This design was run with a modified .lib file in place of the original IHP SG13G2 PDK's. Gate delays, capacitances and power were changed (see the excerpt below), so these are not the results of the original IHP SG13G2. The PDK's .lef, .gds and wire RC files are unchanged.

## config.mk

```make
export PLATFORM = ihp-sg13g2
export DESIGN_NAME = mci_control_fsm
export DESIGN_NICKNAME = d
export VERILOG_FILES = /design/src/rtl/mci_control_fsm.sv
export SDC_FILE = /design/constraint.sdc
export NUM_CORES = 1
export LEC_CHECK = 0
export ABC_AREA = 1
export BUFFER_PORTS_ARGS = -buffer_cell sg13g2_buf_2
export CORE_MARGIN = 22
export CORE_UTILIZATION = 55
export DETAILED_ROUTE_END_ITERATION = 8
export LIB_FILES = /design/modified/sg13g2_stdcell_typ_1p20V_25C.lib
export PLACE_DENSITY = 0.9
export SETUP_SLACK_MARGIN = 0.4
export SLEW_MARGIN = 0
export SYNTH_ARGS = -nofsm -noshare
export SYNTH_HDL_FRONTEND = slang
export SYNTH_SLANG_ARGS = --single-unit
```

## constraint.sdc

```tcl
create_clock -name clk -period 1.7 [get_ports clk]
set_input_delay 0.255 -clock clk [delete_from_list [all_inputs] [get_ports clk]]
set_output_delay 0.255 -clock clk [all_outputs]
set_load 0.03 [all_outputs]
```

## src/rtl/mci_control_fsm.sv

```systemverilog
// mci_control_fsm: multi-cycle FETCH/DECODE/EXEC/WB/PCUPD sequencer for the MCI datapath.
// Build option: define MCI_PERF_CNT_EN to add the inst_cnt / br_taken_cnt performance counters.
module mci_control_fsm #(
    parameter int unsigned CNT_W      = 16,
    parameter int unsigned IM_TIMEOUT = 8
) (
    input  logic             clk,
    input  logic             rst_n,
    input  logic             run,
    input  logic [5:0]       opCode,
    input  logic             zero,
    input  logic             im_ack,
    output logic             im_req,
    output logic             ir_we,
    output logic             alu_en,
    output logic             wrEnable,
    output logic             beq,
    output logic             pcsrc,
    output logic             pc_we,
    output logic [2:0]       state,
    output logic             illegal,
    output logic             fetch_err,
    output logic             halted
`ifdef MCI_PERF_CNT_EN
    ,
    output logic [CNT_W-1:0] inst_cnt,
    output logic [CNT_W-1:0] br_taken_cnt
`endif
);

    localparam int unsigned WAIT_W = 8;

    typedef enum logic [2:0] {
        S_IDLE   = 3'd0,
        S_FETCH  = 3'd1,
        S_DECODE = 3'd2,
        S_EXEC   = 3'd3,
        S_WB     = 3'd4,
        S_PCUPD  = 3'd5,
        S_HALT   = 3'd6
    } state_t;

    // halt never needs a class: it leaves DECODE straight for HALT
    typedef enum logic [1:0] {
        C_RTYPE = 2'd0,
        C_BEQ   = 2'd1,
        C_J     = 2'd2,
        C_ILL   = 2'd3
    } op_class_t;

    // Elaboration-time parameter sanity
    if (IM_TIMEOUT < 2 || IM_TIMEOUT > 255 || CNT_W < 1) begin : g_param_check
        $error("mci_control_fsm: IM_TIMEOUT must be 2..255 and CNT_W >= 1");
    end

    state_t             r_state, w_state_nxt;
    op_class_t          r_class, w_class_nxt;
    logic               r_taken, w_taken_nxt;
    logic [WAIT_W-1:0]  r_wait,  w_wait_nxt;
    logic               r_illegal, r_fetch_err;
    logic               w_ill_set, w_ferr_set;
    logic               r_im_req, r_alu_en, r_wr_en, r_beq, r_pcsrc, r_pc_we, r_halted;
    logic               w_im_req_nxt, w_alu_en_nxt, w_wr_en_nxt, w_beq_nxt;
    logic               w_pcsrc_nxt, w_pc_we_nxt, w_halted_nxt;

    // Next-state, latched-class and strobe decode (strobes decoded from the next state so they register)
    always_comb begin
        w_state_nxt = r_state;
        w_class_nxt = r_class;
        w_taken_nxt = r_taken;
        w_wait_nxt  = r_wait;
        w_ill_set   = 1'b0;
        w_ferr_set  = 1'b0;

        case (r_state)
            S_IDLE: begin
                if (run) w_state_nxt = S_FETCH;
            end
            S_FETCH: begin
                if (im_ack) begin
                    w_state_nxt = S_DECODE;
                    w_wait_nxt  = '0;
                end else if (r_wait == WAIT_W'(IM_TIMEOUT - 1)) begin
                    w_state_nxt = S_HALT;
                    w_ferr_set  = 1'b1;
                    w_wait_nxt  = '0;
                end else begin
                    w_wait_nxt  = r_wait + WAIT_W'(1);
                end
            end
            S_DECODE: begin
                case (opCode)
                    6'b000000: begin w_class_nxt = C_RTYPE; w_state_nxt = S_EXEC; end
                    6'b000100: begin w_class_nxt = C_BEQ;   w_state_nxt = S_EXEC; end
                    6'b000010: begin w_class_nxt = C_J;     w_state_nxt = S_EXEC; end
                    6'b111111: begin w_state_nxt = S_HALT; end
                    default: begin
                        w_class_nxt = C_ILL;
                        w_ill_set   = 1'b1;
                        w_state_nxt = S_PCUPD;
                    end
                endcase
            end
            S_EXEC: begin
                if (r_class == C_BEQ) w_taken_nxt = zero;
                w_state_nxt = (r_class == C_RTYPE) ? S_WB : S_PCUPD;
            end
            S_WB: begin
                w_state_nxt = S_PCUPD;
            end
            S_PCUPD: begin
                w_taken_nxt = 1'b0;
                w_state_nxt = run ? S_FETCH : S_IDLE;
            end
            S_HALT: begin
                w_state_nxt = S_HALT;
            end
            default: begin
                w_state_nxt = S_IDLE;
            end
        endcase

        w_im_req_nxt = (w_state_nxt == S_FETCH);
        w_alu_en_nxt = (w_state_nxt == S_EXEC);
        w_beq_nxt    = (w_state_nxt == S_EXEC) && (w_class_nxt == C_BEQ);
        w_wr_en_nxt  = (w_state_nxt == S_WB);
        w_pc_we_nxt  = (w_state_nxt == S_PCUPD);
        w_pcsrc_nxt  = (w_state_nxt == S_PCUPD) && (w_taken_nxt || (w_class_nxt == C_J));
        w_halted_nxt = (w_state_nxt == S_HALT);
    end

    // State, flags and registered strobes
    always_ff @(posedge clk or negedge rst_n) begin
        if (!rst_n) begin
            r_state     <= S_IDLE;
            r_class     <= C_RTYPE;
            r_taken     <= 1'b0;
            r_wait      <= '0;
            r_illegal   <= 1'b0;
            r_fetch_err <= 1'b0;
            r_im_req    <= 1'b0;
            r_alu_en    <= 1'b0;
            r_wr_en     <= 1'b0;
            r_beq       <= 1'b0;
            r_pcsrc     <= 1'b0;
            r_pc_we     <= 1'b0;
            r_halted    <= 1'b0;
        end else begin
            r_state     <= w_state_nxt;
            r_class     <= w_class_nxt;
            r_taken     <= w_taken_nxt;
            r_wait      <= w_wait_nxt;
            r_illegal   <= r_illegal | w_ill_set;
            r_fetch_err <= r_fetch_err | w_ferr_set;
            r_im_req    <= w_im_req_nxt;
            r_alu_en    <= w_alu_en_nxt;
            r_wr_en     <= w_wr_en_nxt;
            r_beq       <= w_beq_nxt;
            r_pcsrc     <= w_pcsrc_nxt;
            r_pc_we     <= w_pc_we_nxt;
            r_halted    <= w_halted_nxt;
        end
    end

`ifdef MCI_PERF_CNT_EN
    logic [CNT_W-1:0] r_inst_cnt, r_br_taken_cnt;

    // Saturating retired-instruction and taken-branch counters, both bumped on PCUPD
    always_ff @(posedge clk or negedge rst_n) begin
        if (!rst_n) begin
            r_inst_cnt     <= '0;
            r_br_taken_cnt <= '0;
        end else if (r_state == S_PCUPD) begin
            if (r_inst_cnt != '1) r_inst_cnt <= r_inst_cnt + CNT_W'(1);
            if (r_taken && (r_br_taken_cnt != '1)) r_br_taken_cnt <= r_br_taken_cnt + CNT_W'(1);
        end
    end

    assign inst_cnt     = r_inst_cnt;
    assign br_taken_cnt = r_br_taken_cnt;
`endif

    // ir_we must follow im_ack within the same FETCH cycle
    assign ir_we     = (r_state == S_FETCH) && im_ack;
    assign im_req    = r_im_req;
    assign alu_en    = r_alu_en;
    assign wrEnable  = r_wr_en;
    assign beq       = r_beq;
    assign pcsrc     = r_pcsrc;
    assign pc_we     = r_pc_we;
    assign state     = r_state;
    assign illegal   = r_illegal;
    assign fetch_err = r_fetch_err;
    assign halted    = r_halted;

endmodule
```

## ihp-sg13g2_excerpts/config.mk

```make
# Excerpt of ihp-sg13g2/config.mk
# A value set with ?= is a default, which the design's own settings replace.
export DONT_USE_CELLS += \
sg13g2_lgcp_1 \
sg13g2_sighold \
sg13g2_slgcp_1 \
sg13g2_dfrbp_2
export CORE_MARGIN ?= 17.5
export PLACE_DENSITY ?= 0.65
export MIN_ROUTING_LAYER    ?= Metal2
export MAX_ROUTING_LAYER    ?= Metal5
```

## ihp-sg13g2_excerpts/tech.lef

```lef
# Excerpt of ihp-sg13g2/lef/sg13g2_tech.lef
LAYER Metal1
  TYPE ROUTING ;
  DIRECTION HORIZONTAL ;
  PITCH 0.42 ;
  WIDTH 0.16 ;
END Metal1
LAYER Metal2
  TYPE ROUTING ;
  DIRECTION VERTICAL ;
  PITCH 0.48 ;
  WIDTH 0.20 ;
END Metal2
LAYER Metal3
  TYPE ROUTING ;
  DIRECTION HORIZONTAL ;
  PITCH 0.42 ;
  WIDTH 0.20 ;
END Metal3
LAYER Metal4
  TYPE ROUTING ;
  DIRECTION VERTICAL ;
  PITCH 0.48 ;
  WIDTH 0.20 ;
END Metal4
LAYER Metal5
  TYPE ROUTING ;
  DIRECTION HORIZONTAL ;
  PITCH 0.42 ;
  WIDTH 0.20 ;
END Metal5
# Excerpt of ihp-sg13g2/lef/sg13g2_stdcell.lef
SITE CoreSite
  CLASS CORE ;
  SIZE 0.48 BY 3.78 ;
END CoreSite
```

## ihp-sg13g2_excerpts/setRC.tcl

```tcl
# Excerpt of ihp-sg13g2/setRC.tcl
# Resistance in kohm and capacitance in pF, per um of wire. Final timing uses extracted values instead.
set_layer_rc -layer Metal2 -resistance 2.53519E-03 -capacitance 1.69121E-04
set_layer_rc -layer Metal3 -resistance 1.54329E-03 -capacitance 1.82832E-04
set_layer_rc -layer Metal4 -resistance 6.31424E-04 -capacitance 1.66454E-04
set_layer_rc -layer Metal5 -resistance 6.84051E-04 -capacitance 8.57431E-05
set_wire_rc -signal -resistance 2.07259E-03 -capacitance 1.73072E-04
set_wire_rc -clock -resistance 2.48603E-03 -capacitance 1.44812E-04
```

## ihp-sg13g2_excerpts/modified/cells.lib

```liberty
/* Modified .lib (not the original IHP SG13G2 values) */
/* An excerpt, not the whole library; the values are the modified ones that the flow read. Cells:
   for some kinds of gate, the type with the most instances after synthesis of the first run. It
   also covers part of the worst setup path after synthesis of the first run. Delay tables are given
   for some arcs of that path, cut to the rows and columns near its slews and loads. The other
   tables are samples, cut to their first index points. Everything else is left out. */
/* /design/modified/sg13g2_stdcell_typ_1p20V_25C.lib (modified) */
library (sg13g2_stdcell_typ_1p20V_25C) {
  delay_model : table_lookup;
  capacitive_load_unit (1,pf);
  leakage_power_unit : "1pW";
  time_unit : "1ns";
  voltage_unit : "1V";
  nom_voltage : 1.2;
  power_lut_template (POWER_7x7ds1) {
    variable_1 : input_transition_time;
    variable_2 : total_output_net_capacitance;
  }
  lu_table_template (TIMING_DELAY_7x7ds1) {
    variable_1 : input_net_transition;
    variable_2 : total_output_net_capacitance;
  }
  power_lut_template (passive_POWER_7x1ds1) {
    variable_1 : input_transition_time;
  }
  cell (sg13g2_a21oi_1) {
    area : 9.072;
    cell_leakage_power : 141.951;
    pin (Y) {
      direction : "output";
      function : "!((A1*A2)+B1)";
      max_capacitance : 0.3;
      timing () {
        related_pin : "A1";
        timing_sense : negative_unate;
        timing_type : combinational;
        cell_rise (TIMING_DELAY_7x7ds1) {
          index_1 ("0.0186, 0.0966");
          index_2 ("0.001, 0.0234, 0.039");
          values ( \
            "0.0849075, 0.323452, 0.486412", \
            "0.131493, 0.382203, 0.54593" \
          );
        }
      }
    }
    pin (A1) {
      direction : "input";
      capacitance : 0.00271253;
    }
    pin (A2) {
      direction : "input";
      capacitance : 0.00274454;
    }
    pin (B1) {
      direction : "input";
      capacitance : 0.00259046;
    }
  }
  cell (sg13g2_and3_1) {
    area : 12.7008;
    cell_leakage_power : 158.395;
    pin (X) {
      direction : "output";
      function : "(A*B*C)";
      max_capacitance : 0.3;
      timing () {
        related_pin : "A";
        timing_sense : positive_unate;
        timing_type : combinational;
        cell_rise (TIMING_DELAY_7x7ds1) {
          index_1 ("0.0186, 0.0966");
          index_2 ("0.001, 0.0234, 0.039");
          values ( \
            "0.164518, 0.30288, 0.383332", \
            "0.222711, 0.362007, 0.442986" \
          );
        }
      }
    }
    pin (A) {
      direction : "input";
      capacitance : 0.00235822;
    }
    pin (B) {
      direction : "input";
      capacitance : 0.0023384;
    }
    pin (C) {
      direction : "input";
      capacitance : 0.00234591;
    }
  }
  cell (sg13g2_buf_2) {
    area : 9.072;
    cell_leakage_power : 239.639;
    pin (X) {
      direction : "output";
      function : "A";
      max_capacitance : 0.6;
      timing () {
        related_pin : "A";
        timing_sense : positive_unate;
        timing_type : combinational;
        cell_fall (TIMING_DELAY_7x7ds1) {
          index_1 ("0.0186, 0.0966");
          index_2 ("0.0468, 0.078");
          values ( \
            "0.133599, 0.1719", \
            "0.174562, 0.212955" \
          );
        }
      }
    }
    pin (A) {
      direction : "input";
      capacitance : 0.0028288;
    }
  }
  cell (sg13g2_dfrbpq_1) {
    area : 48.9888;
    cell_leakage_power : 704.512;
    pin (Q) {
      direction : "output";
      function : "IQ";
      max_capacitance : 0.3;
      timing () {
        related_pin : "CLK";
        timing_sense : non_unate;
        timing_type : rising_edge;
        cell_rise (TIMING_DELAY_7x7ds1) {
          index_1 ("0.0186, 0.0966, 0.174");
          index_2 ("0.039, 0.0648");
          values ( \
            "0.286062, 0.363681", \
            "0.327385, 0.404618", \
            "0.354965, 0.432186" \
          );
        }
      }
    }
    pin (CLK) {
      direction : "input";
      capacitance : 0.00373907;
      internal_power () {
        rise_power (passive_POWER_7x1ds1) {
          index_1 ("0.0186, 0.0966, 0.174");
          values ( \
            "0.0121515, 0.0117266, 0.0117556" \
          );
        }
      }
    }
    pin (D) {
      direction : "input";
      capacitance : 0.00191649;
    }
    pin (RESET_B) {
      direction : "input";
      capacitance : 0.00686699;
    }
    ff (IQ,IQN) {
      clear : "RESET_B'";
      clocked_on : "CLK";
      next_state : "D";
    }
  }
  cell (sg13g2_inv_1) {
    area : 5.4432;
    cell_leakage_power : 74.9738;
    pin (Y) {
      direction : "output";
      function : "!(A)";
      max_capacitance : 0.3;
      timing () {
        related_pin : "A";
        timing_sense : negative_unate;
        timing_type : combinational;
        cell_rise (TIMING_DELAY_7x7ds1) {
          index_1 ("0.0186, 0.0966");
          index_2 ("0.001, 0.0234");
          values ( \
            "0.0347543, 0.143476", \
            "0.0673184, 0.215271" \
          );
        }
      }
    }
    pin (A) {
      direction : "input";
      capacitance : 0.0025807;
    }
  }
  cell (sg13g2_nand2_1) {
    area : 7.2576;
    cell_leakage_power : 134.868;
    pin (Y) {
      direction : "output";
      function : "!(A*B)";
      max_capacitance : 0.3;
      timing () {
        related_pin : "B";
        timing_sense : negative_unate;
        timing_type : combinational;
        cell_fall (TIMING_DELAY_7x7ds1) {
          index_1 ("0.0966, 0.174");
          index_2 ("0.001, 0.0234, 0.039");
          values ( \
            "0.0805874, 0.222831, 0.309863", \
            "0.0998611, 0.265085, 0.356403" \
          );
        }
      }
      internal_power () {
        related_pin : "B";
        rise_power (POWER_7x7ds1) {
          index_1 ("0.0186, 0.0966, 0.174");
          index_2 ("0.001, 0.0234");
          values ( \
            "0.0013427, 0.00144426", \
            "0.0012377, 0.00135056", \
            "0.00131778, 0.00130811" \
          );
        }
      }
    }
    pin (A) {
      direction : "input";
      capacitance : 0.00363627;
    }
    pin (B) {
      direction : "input";
      capacitance : 0.00375243;
    }
  }
  cell (sg13g2_nor2_1) {
    area : 7.2576;
    cell_leakage_power : 189.895;
    pin (Y) {
      direction : "output";
      function : "!(A+B)";
      max_capacitance : 0.3;
      internal_power () {
        related_pin : "B";
        rise_power (POWER_7x7ds1) {
          index_1 ("0.0186, 0.0966, 0.174");
          index_2 ("0.001, 0.0234, 0.039");
          values ( \
            "0.00206115, 0.00244667, 0.00244898", \
            "0.00198418, 0.00221294, 0.00224572", \
            "0.00212636, 0.00219253, 0.0022101" \
          );
        }
      }
    }
    pin (A) {
      direction : "input";
      capacitance : 0.00294946;
    }
    pin (B) {
      direction : "input";
      capacitance : 0.00283149;
    }
  }
  cell (sg13g2_nor2_2) {
    area : 10.8864;
    pin (Y) {
      direction : "output";
      function : "!(A+B)";
      max_capacitance : 0.3;
      timing () {
        related_pin : "A";
        timing_sense : negative_unate;
        timing_type : combinational;
        cell_fall (TIMING_DELAY_7x7ds1) {
          index_1 ("0.174, 0.3294");
          index_2 ("0.001, 0.0234");
          values ( \
            "0.0952642, 0.18088", \
            "0.124038, 0.242412" \
          );
        }
      }
    }
    pin (A) {
      direction : "input";
      capacitance : 0.00562922;
    }
    pin (B) {
      direction : "input";
      capacitance : 0.00543619;
    }
  }
  cell (sg13g2_nor2b_1) {
    area : 9.072;
    pin (Y) {
      direction : "output";
      function : "!(A+!B_N)";
      max_capacitance : 0.3;
      timing () {
        related_pin : "A";
        timing_sense : negative_unate;
        timing_type : combinational;
        cell_fall (TIMING_DELAY_7x7ds1) {
          index_1 ("0.0186, 0.0966");
          index_2 ("0.001, 0.0234, 0.039");
          values ( \
            "0.033016, 0.111306, 0.163399", \
            "0.0650496, 0.18088, 0.237497" \
          );
        }
      }
      timing () {
        related_pin : "B_N";
        timing_sense : positive_unate;
        timing_type : combinational;
        cell_rise (TIMING_DELAY_7x7ds1) {
          index_1 ("0.0186, 0.0966");
          index_2 ("0.001, 0.0234");
          values ( \
            "0.108555, 0.30683", \
            "0.159198, 0.357847" \
          );
        }
      }
    }
    pin (A) {
      direction : "input";
      capacitance : 0.00283578;
    }
    pin (B_N) {
      direction : "input";
      capacitance : 0.00219795;
    }
  }
  cell (sg13g2_o21ai_1) {
    area : 9.072;
    cell_leakage_power : 149.435;
    pin (Y) {
      direction : "output";
      function : "!((A1+A2)*B1)";
      max_capacitance : 0.3;
      timing () {
        related_pin : "A1";
        timing_sense : negative_unate;
        timing_type : combinational;
        cell_rise (TIMING_DELAY_7x7ds1) {
          index_1 ("0.0186, 0.0966");
          index_2 ("0.001, 0.0234");
          values ( \
            "0.111625, 0.373457", \
            "0.159232, 0.427573" \
          );
        }
      }
    }
    pin (A1) {
      direction : "input";
      capacitance : 0.00472017;
    }
    pin (A2) {
      direction : "input";
      capacitance : 0.00467684;
    }
    pin (B1) {
      direction : "input";
      capacitance : 0.00449348;
    }
  }
}
```

(results with the modified .lib)
# Word-level counts from Yosys, hierarchy flattened
# Index checks and enable logic that the tools add are counted.
# totals
ff_bits	23
in_bits	11
out_inout_bits	13
word_cells	61
# op_classes
n_addsub	1
eq_ne	18
muxes	18
bitwise_logic	2
n_reduce_logical	9
# op_table
cell	count
$pmux 3 s7	1
$eq 3x3->1 const B	6
$mux 8	2
$eq 3x2->1 const B	3
$mux 3	3
$add 8x1->8 const B	1
$eq 8x3->1 const B	1
$mux 1	8
$pmux 2 s4	1
$eq 3x1->1 const B	2
$eq 6x2->1 const B	1
$eq 6x3->1 const B	1
$eq 6x6->1 const B	1
$logic_not 6->1	1
$pmux 3 s2	1
$eq 2x1->1 const B	2
$reduce_or 4->1	1
$logic_and 1x1->1	3
$logic_not 3->1	1
$reduce_or 3->1	1
$eq 2x2->1 const B	1
$logic_not 2->1	1
$mux 2	1
$or 1x1->1	2
2 further kinds	2

# Longest topological paths before layout
# Gate-level depths: netlist of the first run.
# depth
word_depth	6
mapped_depth	11

# Worst setup path before layout of the first run
# Ideal clock, no wire load.
# synth_path
path_type	reg2reg
startpoint	reg r_state[2], in the netlist state[2]
endpoint	reg r_pcsrc, in the netlist pcsrc
arrival_time_ns	1.477
t_required_ns	1.561
setup_slack_ns	0.084
path_stages_with_launch	11
path_buffers	1
cell_sequence	dfrbpq_1 -> nor2_2 -> nand2_2 -> nor2b_1 -> buf_2 -> nor2_1 -> nand2_1 -> nor2_2 -> nand2_2 -> nor2b_2 -> nor2b_1
# synth_between
elab_chain_cells	5
elab_cells_between_ends	17
cone_classes	8 x eq/ne; 6 x mux; 3 x reduce/logical
# synth_rtl
item	line	source
start: declaration	56	state_t r_state, w_state_nxt;
start signal: assignment	149	r_state <= w_state_nxt;
$mux 3	83	end else if (r_wait == WAIT_W'(IM_TIMEOUT - 1)) begin
$mux 3	80	if (im_ack) begin
$pmux 3 s7 *	75	case (r_state)
$eq 3x3->1 *	n/a	
named net w_pc_we_nxt	64	logic w_pcsrc_nxt, w_pc_we_nxt, w_halted_nxt;
$logic_and 1x1->1 *	128	w_pcsrc_nxt = (w_state_nxt == S_PCUPD) && (w_taken_nxt || (w_class_nxt == C_J));
named net w_pcsrc_nxt	64	
end signal: assignment	159	r_pcsrc <= w_pcsrc_nxt;
end: declaration	62	logic r_im_req, r_alu_en, r_wr_en, r_beq, r_pcsrc, r_pc_we, r_halted;
# Mark *: on every way through the listed nets, which the timed path passes. The rest lies on a longest branch.
# A chain may end at the register's enable or synchronous reset.

# Worst setup path in the final report of the first run
# layout_path
startpoint	reg r_wait[2]
endpoint	reg r_fetch_err, in the netlist fetch_err
# layout_between
elab_chain_cells	5
# layout_rtl
item	line	source
start: declaration	59	logic [WAIT_W-1:0] r_wait, w_wait_nxt;
start signal: assignment	152	r_wait <= w_wait_nxt;
$eq 8x3->1	83	
$mux 1	83	
$mux 1	80	
$mux 1	75	
$or 1x1->1	154	r_fetch_err <= r_fetch_err | w_ferr_set;
end signal: assignment	154	
end: declaration	60	logic r_illegal, r_fetch_err;
# Every way passes these cells.

# Use of the excerpt's cells after synthesis of the first run
# synth_cells_by_type
lib_cell	count	area_um2
nor2_1	28	203.2
nand2_1	26	188.7
dfrbpq_1	23	1126.7
inv_1	14	76.2
nor2_2	5	54.4
nor2b_1	5	45.4
a21oi_1	3	27.2
o21ai_1	2	18.1
and3_1	1	12.7
buf_2	1	9.1
other types (9)	42	437.3
total	150	2199.1

# Slew, load and delay along the worst setup path after synthesis of the first run
# Ideal clock, no wire load.
# synth_path_start
path_type	reg2reg
launch_clk_at_ns	0.0000
# synth_arcs
lib_cell	arc	edges	input_transition_ns	fanout	output_load_pF	arc_delay_ns
dfrbpq_1	CLK->Q	rise->rise	0.0000	7	0.0588	0.3358
nor2_2	A->Y	rise->fall	0.2646	2	0.0097	0.1526
nand2_2	A->Y	fall->rise	0.1046	2	0.0085	0.0744
nor2b_1	A->Y	rise->fall	0.0590	1	0.0028	0.0574
buf_2	A->X	fall->fall	0.0368	9	0.0551	0.1534
nor2_1	B->Y	fall->rise	0.1028	1	0.0039	0.1182
nand2_1	B->Y	rise->fall	0.1004	1	0.0053	0.1090
nor2_2	B->Y	fall->rise	0.0706	3	0.0153	0.1419
nand2_2	A->Y	rise->fall	0.1315	2	0.0081	0.1006
nor2b_2	A->Y	fall->rise	0.0748	2	0.0041	0.0839
nor2b_1	B_N->Y	rise->rise	0.0693	1	0.0019	0.1495
# synth_capture
arrival_time_ns	1.4767
t_required_ns	1.5608
setup_slack_ns	0.0841

(results with the modified .lib)
==> impl_results.md, run 1 <==
* Global-route wire length before repair at 7.66 mm
* Worst setup EP type: flip-flop
* Initial antenna violation count at 0
* Setup CP Type: reg2reg
* Pins Over Slew Limit at 0
* N_diodes at 0
* Flop pwr share at 50.0%
* GRT Util Overall at 6.48%
* Synthesis Warnings at 1
* Post-synthesis cell area at 2200 um^2
* Top-count cell post-synth: nor2_1
* Grt ovf at 0
* DR DRC count at 0
* Most common flop cell mapped by yosys: dfrbpq_1
* Flop2flop setup slack at 0.07 ns
* P per Cell Area at 759 nW/um^2
* Drt wl/cell at 24.0 um
* Psw at 743 uW
* Layout fillers at 142
* Critical Path Source Type: flip-flop
* Hold_ws at 0.232 ns
* Fin Clk Skew at 0.0140 ns
* Rel. slew slack at 88.0%
* Hold crit path type: in2async
* Number of well taps at 0
* Post-synth top area share at 51.2%
* Ports at 24
* Mean Syn Cell Area at 14.7 um^2
* Share of cells above drive strength 1 at 41.6%
* Critical path endpoint: fetch_err
* Yosys reg bits at 23
* Synthesized net count at 161
* FF/Latch Area at 1140 um^2
* Via count at 1271
* Worst-Margin Slew at 0.301 ns
* Fmax at 615 MHz
* Overall power at 2.21 mW
* Yosys cell types at 19
* DR iter-0 viols at 86
* Core area at 3800 um^2
* Status: finished, final reports clean
* # setup viols final at 0
* DRT Pass-1 Iters at 4
* Worst-path fanout max at 3
* Multi-input gate area at 1030 um^2
* Row count at 16
* CTS tree: done
* Worst skew pair latency at 0.25 ns
* Crit Reg-Reg Startpoint: r_wait[2]
* Main area contributors after synthesis: dfrbpq_1, nor2_1, nand2_1, nand3_1, nor3_1
* Die ar. at 11500 um^2
* Critical path arrival at 1.74 ns
* Port Buffers at 23
* Largest net degree at the start of global routing at 9
* CTS buffer count at 5
* P_leak at 113 nW
* Max-fanout violation count at 0
* Clock tree buffer depth at 2
* Clk sink count at 23
* Layout area overhead at 32.7%
* H-tree depth at 2
* Die H at 107 um
* FF-to-FF path depth at 11
* Via/cell ratio at 5.75
* Die X at 107 um
* RSZ-0062 raised after global routing: yes
* Clock transition at the registers of the reported paths at 0.10 ns
* Cells after synthesis at 150
* Beginning of the critical path: r_wait[2]
* CP required at 1.81 ns
* Max_cap viols at 0
* Max IR drop VDD at 11500 uV
* Tmin final at 1.63 ns
* Vias in the first global route at 1208
* Largest area contributor in the netlist: dfrbpq_1
* Clock Power Share at 11.3%
* Int Pwr at 1.47 mW
* Sw Ratio at 33.6%
* Post-synthesis sequential area ratio at 51.2%
* Hpwl dp at 3.15 mm
* Initial Util at 57.8%
* Post-synth top cells: nor2_1, nand2_1, dfrbpq_1, inv_1
* Combinational power share at 38.7%
* Hold Violations, Final at 0
* WL final at 5.30 mm
* Placer Congestion at 0.494
* FF-to-FF End: fetch_err
* Root Driver: buf_2
* Final nets at 231
* Final worst-path cycle share at 95.7%
* Final ANT Viol Nets at 0
-- worst min path at each step --
stage | start | end | cells past startpoint
5_1_grt | rst_n | halted | 1
4_1_cts | rst_n | r_wait[6] | 1
3_5_place_dp | fetch_err | fetch_err | 1
2_1_floorplan | r_wait[4] | r_wait[4] | 2
3_3_place_gp | fetch_err | fetch_err | 1
6_report | rst_n | halted | 1
-- state kept, by name (all words and copies together), names as in the netlist --
register	flops
beq	1
pcsrc	1
r_taken	1
r_class	2
im_req	1
wrEnable	1
pc_we	1
r_wait	8
illegal	1
state	3
fetch_err	1
halted	1
alu_en	1
-- cell families (layout without fill, tap and decap cells) --
logic type             count (synthesis)  in the layout  share of synthesized area (%)
AO/OA/AOI/OAI                          6              6                           2.64
buffers and inverters                 21             92                           6.85
flip-flops                            23             23                           51.2
AND/OR/NAND/NOR                      100            100                           39.3
-- area by class of cell --
type	count	share of cell area (%)
timing repair buffer	64	18.4
clock buffer	8	2.55
sequential	23	38.9
inverter	20	4.98
multi-input combinational	106	35.1
-- worst max-delay path, stage by stage (launching register included) --
cell	delay (ns)
dfrbpq_1	0.24
nand3_1	0.21
nor2_2	0.21
nand3_1	0.23
buf_1	0.13
buf_1	0.07
buf_1	0.07
buf_1	0.07
buf_1	0.07
buf_1	0.07
buf_1	0.07
nand2b_1	0.06
-- power groups by stage --
stage                     sequential [mW]  combinational [mW]  clock [mW]
after global placement               1.12               0.571           0
after detailed placement             1.12               0.594           0
after CTS                            1.10               0.779       0.242
after global routing                 1.11               0.917       0.278
after floorplan                      1.18               0.348           0
final                                1.11               0.856       0.251
-- layer usage --
layer | share of wire (%) | track usage [%] | wire length [um] | up-vias
Metal3 | 38 | 8.48 | 2000 | 72
Metal1 | - | - | - | 621
Metal2 | 54 | 18.7 | 2870 | 578
Metal4 | 7.9 | 0.176 | 421 | 0
Metal5 | 0 | 0 | 0 | -
-- timing repair --
action                                 in CTS  in global routing
hold buffers                                0                  0
endpoints found under the hold margin       0                  0
setup endpoints to repair                  15                 21
pin swaps                                  16                  5
gates resized for setup                    21                 12
setup buffers                              32                  2
-- cells in the final DEF, fill, tap and decap left out, drive strengths merged --
master and instances:
buf 72, nor2b 8, nor2 33, a21o 1
and3 1, dfrbpq 23, nand2b 6, nand3 9
nand2 31, a21oi 3, o21ai 2, inv 20
nor3 12
-- stage by stage --
| step | setup slack, ns | cells | TNS, ns | utilization, % | cell area, um^2 |
|---|---|---|---|---|---|
| 3_3_place_gp | 0.118 | 179 | 0 | 65.2 | 2480 |
| 3_5_place_dp | -0.0554 | 179 | -0.0554 | 65.2 | 2480 |
| 5_1_grt | -0.0303 | 221 | -0.0308 | 76.7 | 2920 |
| 4_1_cts | 0.179 | 219 | 0 | 75.2 | 2860 |
| 2_1_floorplan | 0.240 | 150 | 0 | - | 2240 |
| 6_report | 0.0733 | 221 | 0 | 76.7 | 2920 |
(Power assumes the default switching activity.)
==> run 2: changes to the inputs <==
Settings changed: ABC_AREA 1 to unset, PLACE_DENSITY 0.9 to 0.91.
(results with the modified .lib)
==> impl_results.md, run 2 <==
* Fin Clk Skew at 0.0129 ns
* Yosys cell types at 31
* Largest area contributor in the netlist: dfrbpq_1
* Hold crit path type: in2async
* Commonest non-fill, non-tap cell in the layout: buf_2
* N_diodes at 0
* Via/cell ratio at 6.32
* Main area contributors after synthesis: dfrbpq_1, o21ai_1, nand2_1, nor2_1, nor4_2
* Tmin final at 1.73 ns
* Via count at 1328
* CTS tree: done
* Grt ovf at 0
* H-tree depth at 2
* WL Metal3 at 2.05 mm
* Largest Register: r_wait
* Final ANT Viol Nets at 0
* Placer Congestion at 0.534
* Layout area overhead at 39.3%
* Vias in the first global route at 1215
* Die X at 106 um
* Multi-input gate area at 994 um^2
* Failing checks: setup timing
* Ports at 24
* Hpwl dp at 3.42 mm
* Die ar. at 11300 um^2
* Worst skew pair latency at 0.24 ns
* Largest net degree at the start of global routing at 9
* Hold Violations, Final at 0
* DR DRC count at 0
* Layout fillers at 145
* P per Cell Area at 807 nW/um^2
* Yosys reg bits at 23
* # setup viols final at 4
* Root Driver: buf_2
* Top sig layer: Metal5
* Clk sink count at 23
* Hold buffer count at CTS at 0
* Most frequent cells in the layout: buf_2, buf_1, o21ai_1
* Fin worst setup slack at -0.0260 ns
* Synthesis Warnings at 1
* CP required at 1.81 ns
* Row count at 16
* Dpl ws at 0.00614 ns
* P_leak at 97.5 nW
* Die H at 106 um
* Global-route wire length before repair at 8.00 mm
* Wire length on Metal4 at 690 um
* Post-synth top cells: dfrbpq_1, o21ai_1, nand2_1, nor2_1
* Overall power at 2.41 mW
* Initial antenna violation count at 0
* CTS buffer count at 5
* Mean Syn Cell Area at 16.9 um^2
* Synthesized net count at 138
* Final nets at 221
* Worst setup EP type: flip-flop
* Drt wl/cell at 27.1 um
* Max_cap viols at 0
* Post-synth top area share at 52.5%
* Core area at 3740 um^2
* Pins Over Slew Limit at 0
* DR iter-0 viols at 153
* DRT Pass-1 Iters at 4
* Metal2 Wirelength at 2.95 mm
* Number of well taps at 0
* FF/Latch Area at 1140 um^2
* Status: complete, but fails checks
* Post-synthesis sequential area ratio at 52.5%
* Final worst-path cycle share at 102%
* Largest register FFs at 8
* Cells after synthesis at 127
* Fmax at 579 MHz
* Worst-Margin Slew at 0.373 ns
* Flop2flop setup slack at -0.03 ns
* WL final at 5.70 mm
* Rel. slew slack at 85.1%
* Setup CP Type: reg2reg
* Max IR drop VDD at 11900 uV
* Critical path arrival at 1.83 ns
* Clock transition at the registers of the reported paths at 0.10 ns
* Critical Path Source Type: flip-flop
* Post-synthesis cell area at 2140 um^2
* Port Buffers at 23
* Max-fanout violation count at 0
* Worst-path fanout max at 5
* Initial Util at 57.3%
* Top-count cell post-synth: dfrbpq_1
* RSZ-0062 raised after global routing: yes
* Share of cells above drive strength 1 at 39.5%
* GRT Util Overall at 6.64%
* Clock tree buffer depth at 2
* Most common flop cell mapped by yosys: dfrbpq_1
[run 2: changes by cell type in the layout (fill, tap and decap cells not counted), moves of 7 or more]
cell,previous run,this run
buf_2,36,43
nand2_1,17,9
nand2_2,14,3
nor2_1,17,7
nor2_2,16,2
o21ai_1,2,15
[run 2: path summary, 6_finish.rpt]
kind                           start        to  depth (start not counted)
max                        r_wait[7]    halted                          7
min                            rst_n  state[0]                          1
max reg2reg                r_wait[7]    halted                          7
min reg2reg                  illegal   illegal                          1
max in group asynchronous      rst_n     pc_we                          2
min in group clk           opCode[2]       beq                          2
[run 2: metrics by stage]
step	util [%]	area (um^2)	setup TNS, ns	hold slack (ns)	instances
finish	79.8	2990	-0.0670	0.246	210
global placement	67.0	2510	0	0.326	168
global route	79.8	2990	-0.326	0.233	210
CTS	74.4	2790	0	0.257	195
detailed placement	67.0	2510	0	0.332	168
floorplan	-	2190	0	0.360	127
[run 2: cell type report]
cell class	count	share of cell area [%]
inverters	8	1.82
multi-input cells	91	33.3
clock buffers	7	2.25
flip-flops and latches	23	38.3
repair buffers	81	24.4
[run 2: timing repair]
action | CTS | global route
setup buffers | 20 | 15
setup endpoints to repair | 17 | 23
resized for setup | 16 | 21
pin swaps | 16 | 21
[run 2: kinds of logic after synthesis]
family | Yosys count | share of synthesized area [%]
compound gates | 27 | 12.5
buf+inv | 13 | 4.48
mux | 1 | 0.846
flops | 23 | 52.5
simple gates | 62 | 28.9
xor+xnor | 1 | 0.677
[run 2: worst max-delay path: stages, from the launching register on]
cell and delay, ns:
dfrbpq_2 0.24, nor4_2 0.28, and3_1 0.35, a221oi_1 0.23
nand2b_2 0.08, buf_4 0.13, buf_1 0.09, and2_1 0.19
[run 2: layer usage]
layer | up-vias | GRT usage [%]
Metal1 | 631 | -
Metal3 | 94 | 8.33
Metal4 | 2 | 0.799
Metal5 | - | 0
Metal2 | 601 | 19.0
[run 2: power breakdown]
group | total, mW | switching [mW] | internal [mW]
combinational | 1.02 | 0.556 | 0.464
sequential | 1.15 | 0.0931 | 1.06
clock | 0.241 | 0.145 | 0.0965
==> run 3: changes to the inputs <==
==> constraint.sdc (replaced) <==
create_clock -name clk -period 1.7 [get_ports clk]
set_input_delay 0.34 -clock clk [delete_from_list [all_inputs] [get_ports clk]]
set_output_delay 0.34 -clock clk [all_outputs]
set_load 0.03 [all_outputs]
(results with the modified .lib)
==> impl_results.md, run 3 (same netlist as run 2, synthesis figures left out) <==
* Worst setup EP type: flip-flop
* Largest register FFs at 8
* Tmin final at 1.82 ns
* Die ar. at 11300 um^2
* Final Core Density at 82.6%
* DR iter-0 viols at 179
* Hold Violations, Final at 0
* Metal2 Wirelength at 3.25 mm
* Layout area overhead at 44.2%
* Clock transition at the registers of the reported paths at 0.09 ns
* Rel. slew slack at 86.1%
* N_diodes at 0
* Final TNS setup at -0.519 ns
* Number of well taps at 0
* Fmax at 548 MHz
* Initial Util at 57.3%
* Status: complete, but fails checks
* Critical Path Source Type: flip-flop
* Wire length on Metal4 at 496 um
* Row count at 16
* Commonest non-fill, non-tap cell in the layout: buf_1
* Vias in the first global route at 1211
* Clock tree buffer depth at 2
* Root Driver: buf_2
* Layout fillers at 140
* Worst-Margin Slew at 0.348 ns
* Clk sink count at 23
* Max_cap viols at 0
* Port Buffers at 23
* Core area at 3740 um^2
* Via/cell ratio at 6.30
* Setup CP Type: reg2reg
* Share of cells above drive strength 1 at 41.7%
* Most frequent cells in the layout: buf_1, buf_2, o21ai_1
* Critical path arrival at 1.90 ns
* P per Cell Area at 797 nW/um^2
* Overall power at 2.47 mW
* Final nets at 226
* Hold buffer count at CTS at 0
* Failing checks: setup timing
* Largest net degree at the start of global routing at 9
* Worst-path fanout max at 3
* Worst skew pair latency at 0.24 ns
* Max IR drop VDD at 10800 uV
* DRT Pass-1 Iters at 4
* Final ANT Viol Nets at 0
* Ports at 24
* DR DRC count at 0
* GRT Util Overall at 6.69%
* Initial antenna violation count at 0
* WL Metal3 at 2.06 mm
* Via count at 1360
* Global-route wire length before repair at 8.01 mm
* Hold crit path type: reg2reg
* P_leak at 91.4 nW
* Max-fanout violation count at 0
* Die X at 106 um
* Grt ovf at 0
* CTS buffer count at 5
* Largest Register: r_wait
* # setup viols final at 7
* RSZ-0062 raised after global routing: yes
* Fin Clk Skew at 0.0164 ns
* Pins Over Slew Limit at 0
* Placer Congestion at 0.532
* Drt wl/cell at 27.1 um
* Final worst-path cycle share at 107%
* CP required at 1.78 ns
* Dpl ws at -0.0773 ns
* Die H at 106 um
* WL final at 5.85 mm
* Hpwl dp at 3.33 mm
* Fin worst setup slack at -0.123 ns
* H-tree depth at 2
* CTS tree: done
-- run 3: cell count changes in the layout (fill, tap and decap cells not counted), sizes merged --
cell / previous run / this run
buf: 88 / 94
-- run 3: cell type report --
cell class              count  area (um^2)  share of cell area, %
clock buffers               8         74.4                   2.40
inverters                   8         58.1                   1.88
multi-input cells          91         1020                   32.8
flip-flops and latches     23         1140                   37.0
repair buffers             86          802                   25.9
-- run 3: metrics by stage --
stage	instance area (um^2)	hold slack [ns]	cells
detailed placement	2510	0.332	167
global route	3090	0.342	216
global placement	2510	0.327	167
floorplan	2190	0.355	127
CTS	2840	0.355	203
finish	3090	0.349	216
-- run 3: repair_timing --
action                                  4_1_cts  5_1_grt
cloned                                        0        0
pin swaps                                    16       20
gates resized for setup                      15       30
endpoints found under the setup margin       21       21
setup buffers                                28       13
-- run 3: per-layer routing --
layer   track usage [%]  part of all wire, %  vias to the layer above
Metal5                0                 0.55                        -
Metal2             20.0                   56                      638
Metal1                -                    -                      636
Metal3             8.10                   35                       83
Metal4            0.400                  8.5                        3
-- run 3: final timing paths --
path	startpoint	end	slack, ns	cells after the start
setup / recovery	r_wait[4]	wrEnable	-0.12	8
hold / removal	illegal	illegal	0.35	1
setup reg to reg	r_wait[4]	wrEnable	-0.12	8
hold reg to reg	illegal	illegal	0.35	1
max in group asynchronous	rst_n	illegal	0.92	2
min in group asynchronous	rst_n	r_taken	0.37	1
-- run 3: worst max-delay path: stages (launching register included) --
cell and delay (ns):
dfrbpq_2 0.23, nor4_2 0.29, buf_1 0.15, buf_2 0.09
nand3_1 0.16, a22oi_1 0.20, and2_2 0.30, inv_4 0.08
nor3_2 0.16
-- run 3: power by group --
part	total, mW	switching [mW]	internal [mW]
clock	0.242	0.138	0.104
sequential	1.14	0.0868	1.06
combinational	1.08	0.598	0.482
total	2.47	0.823	1.64
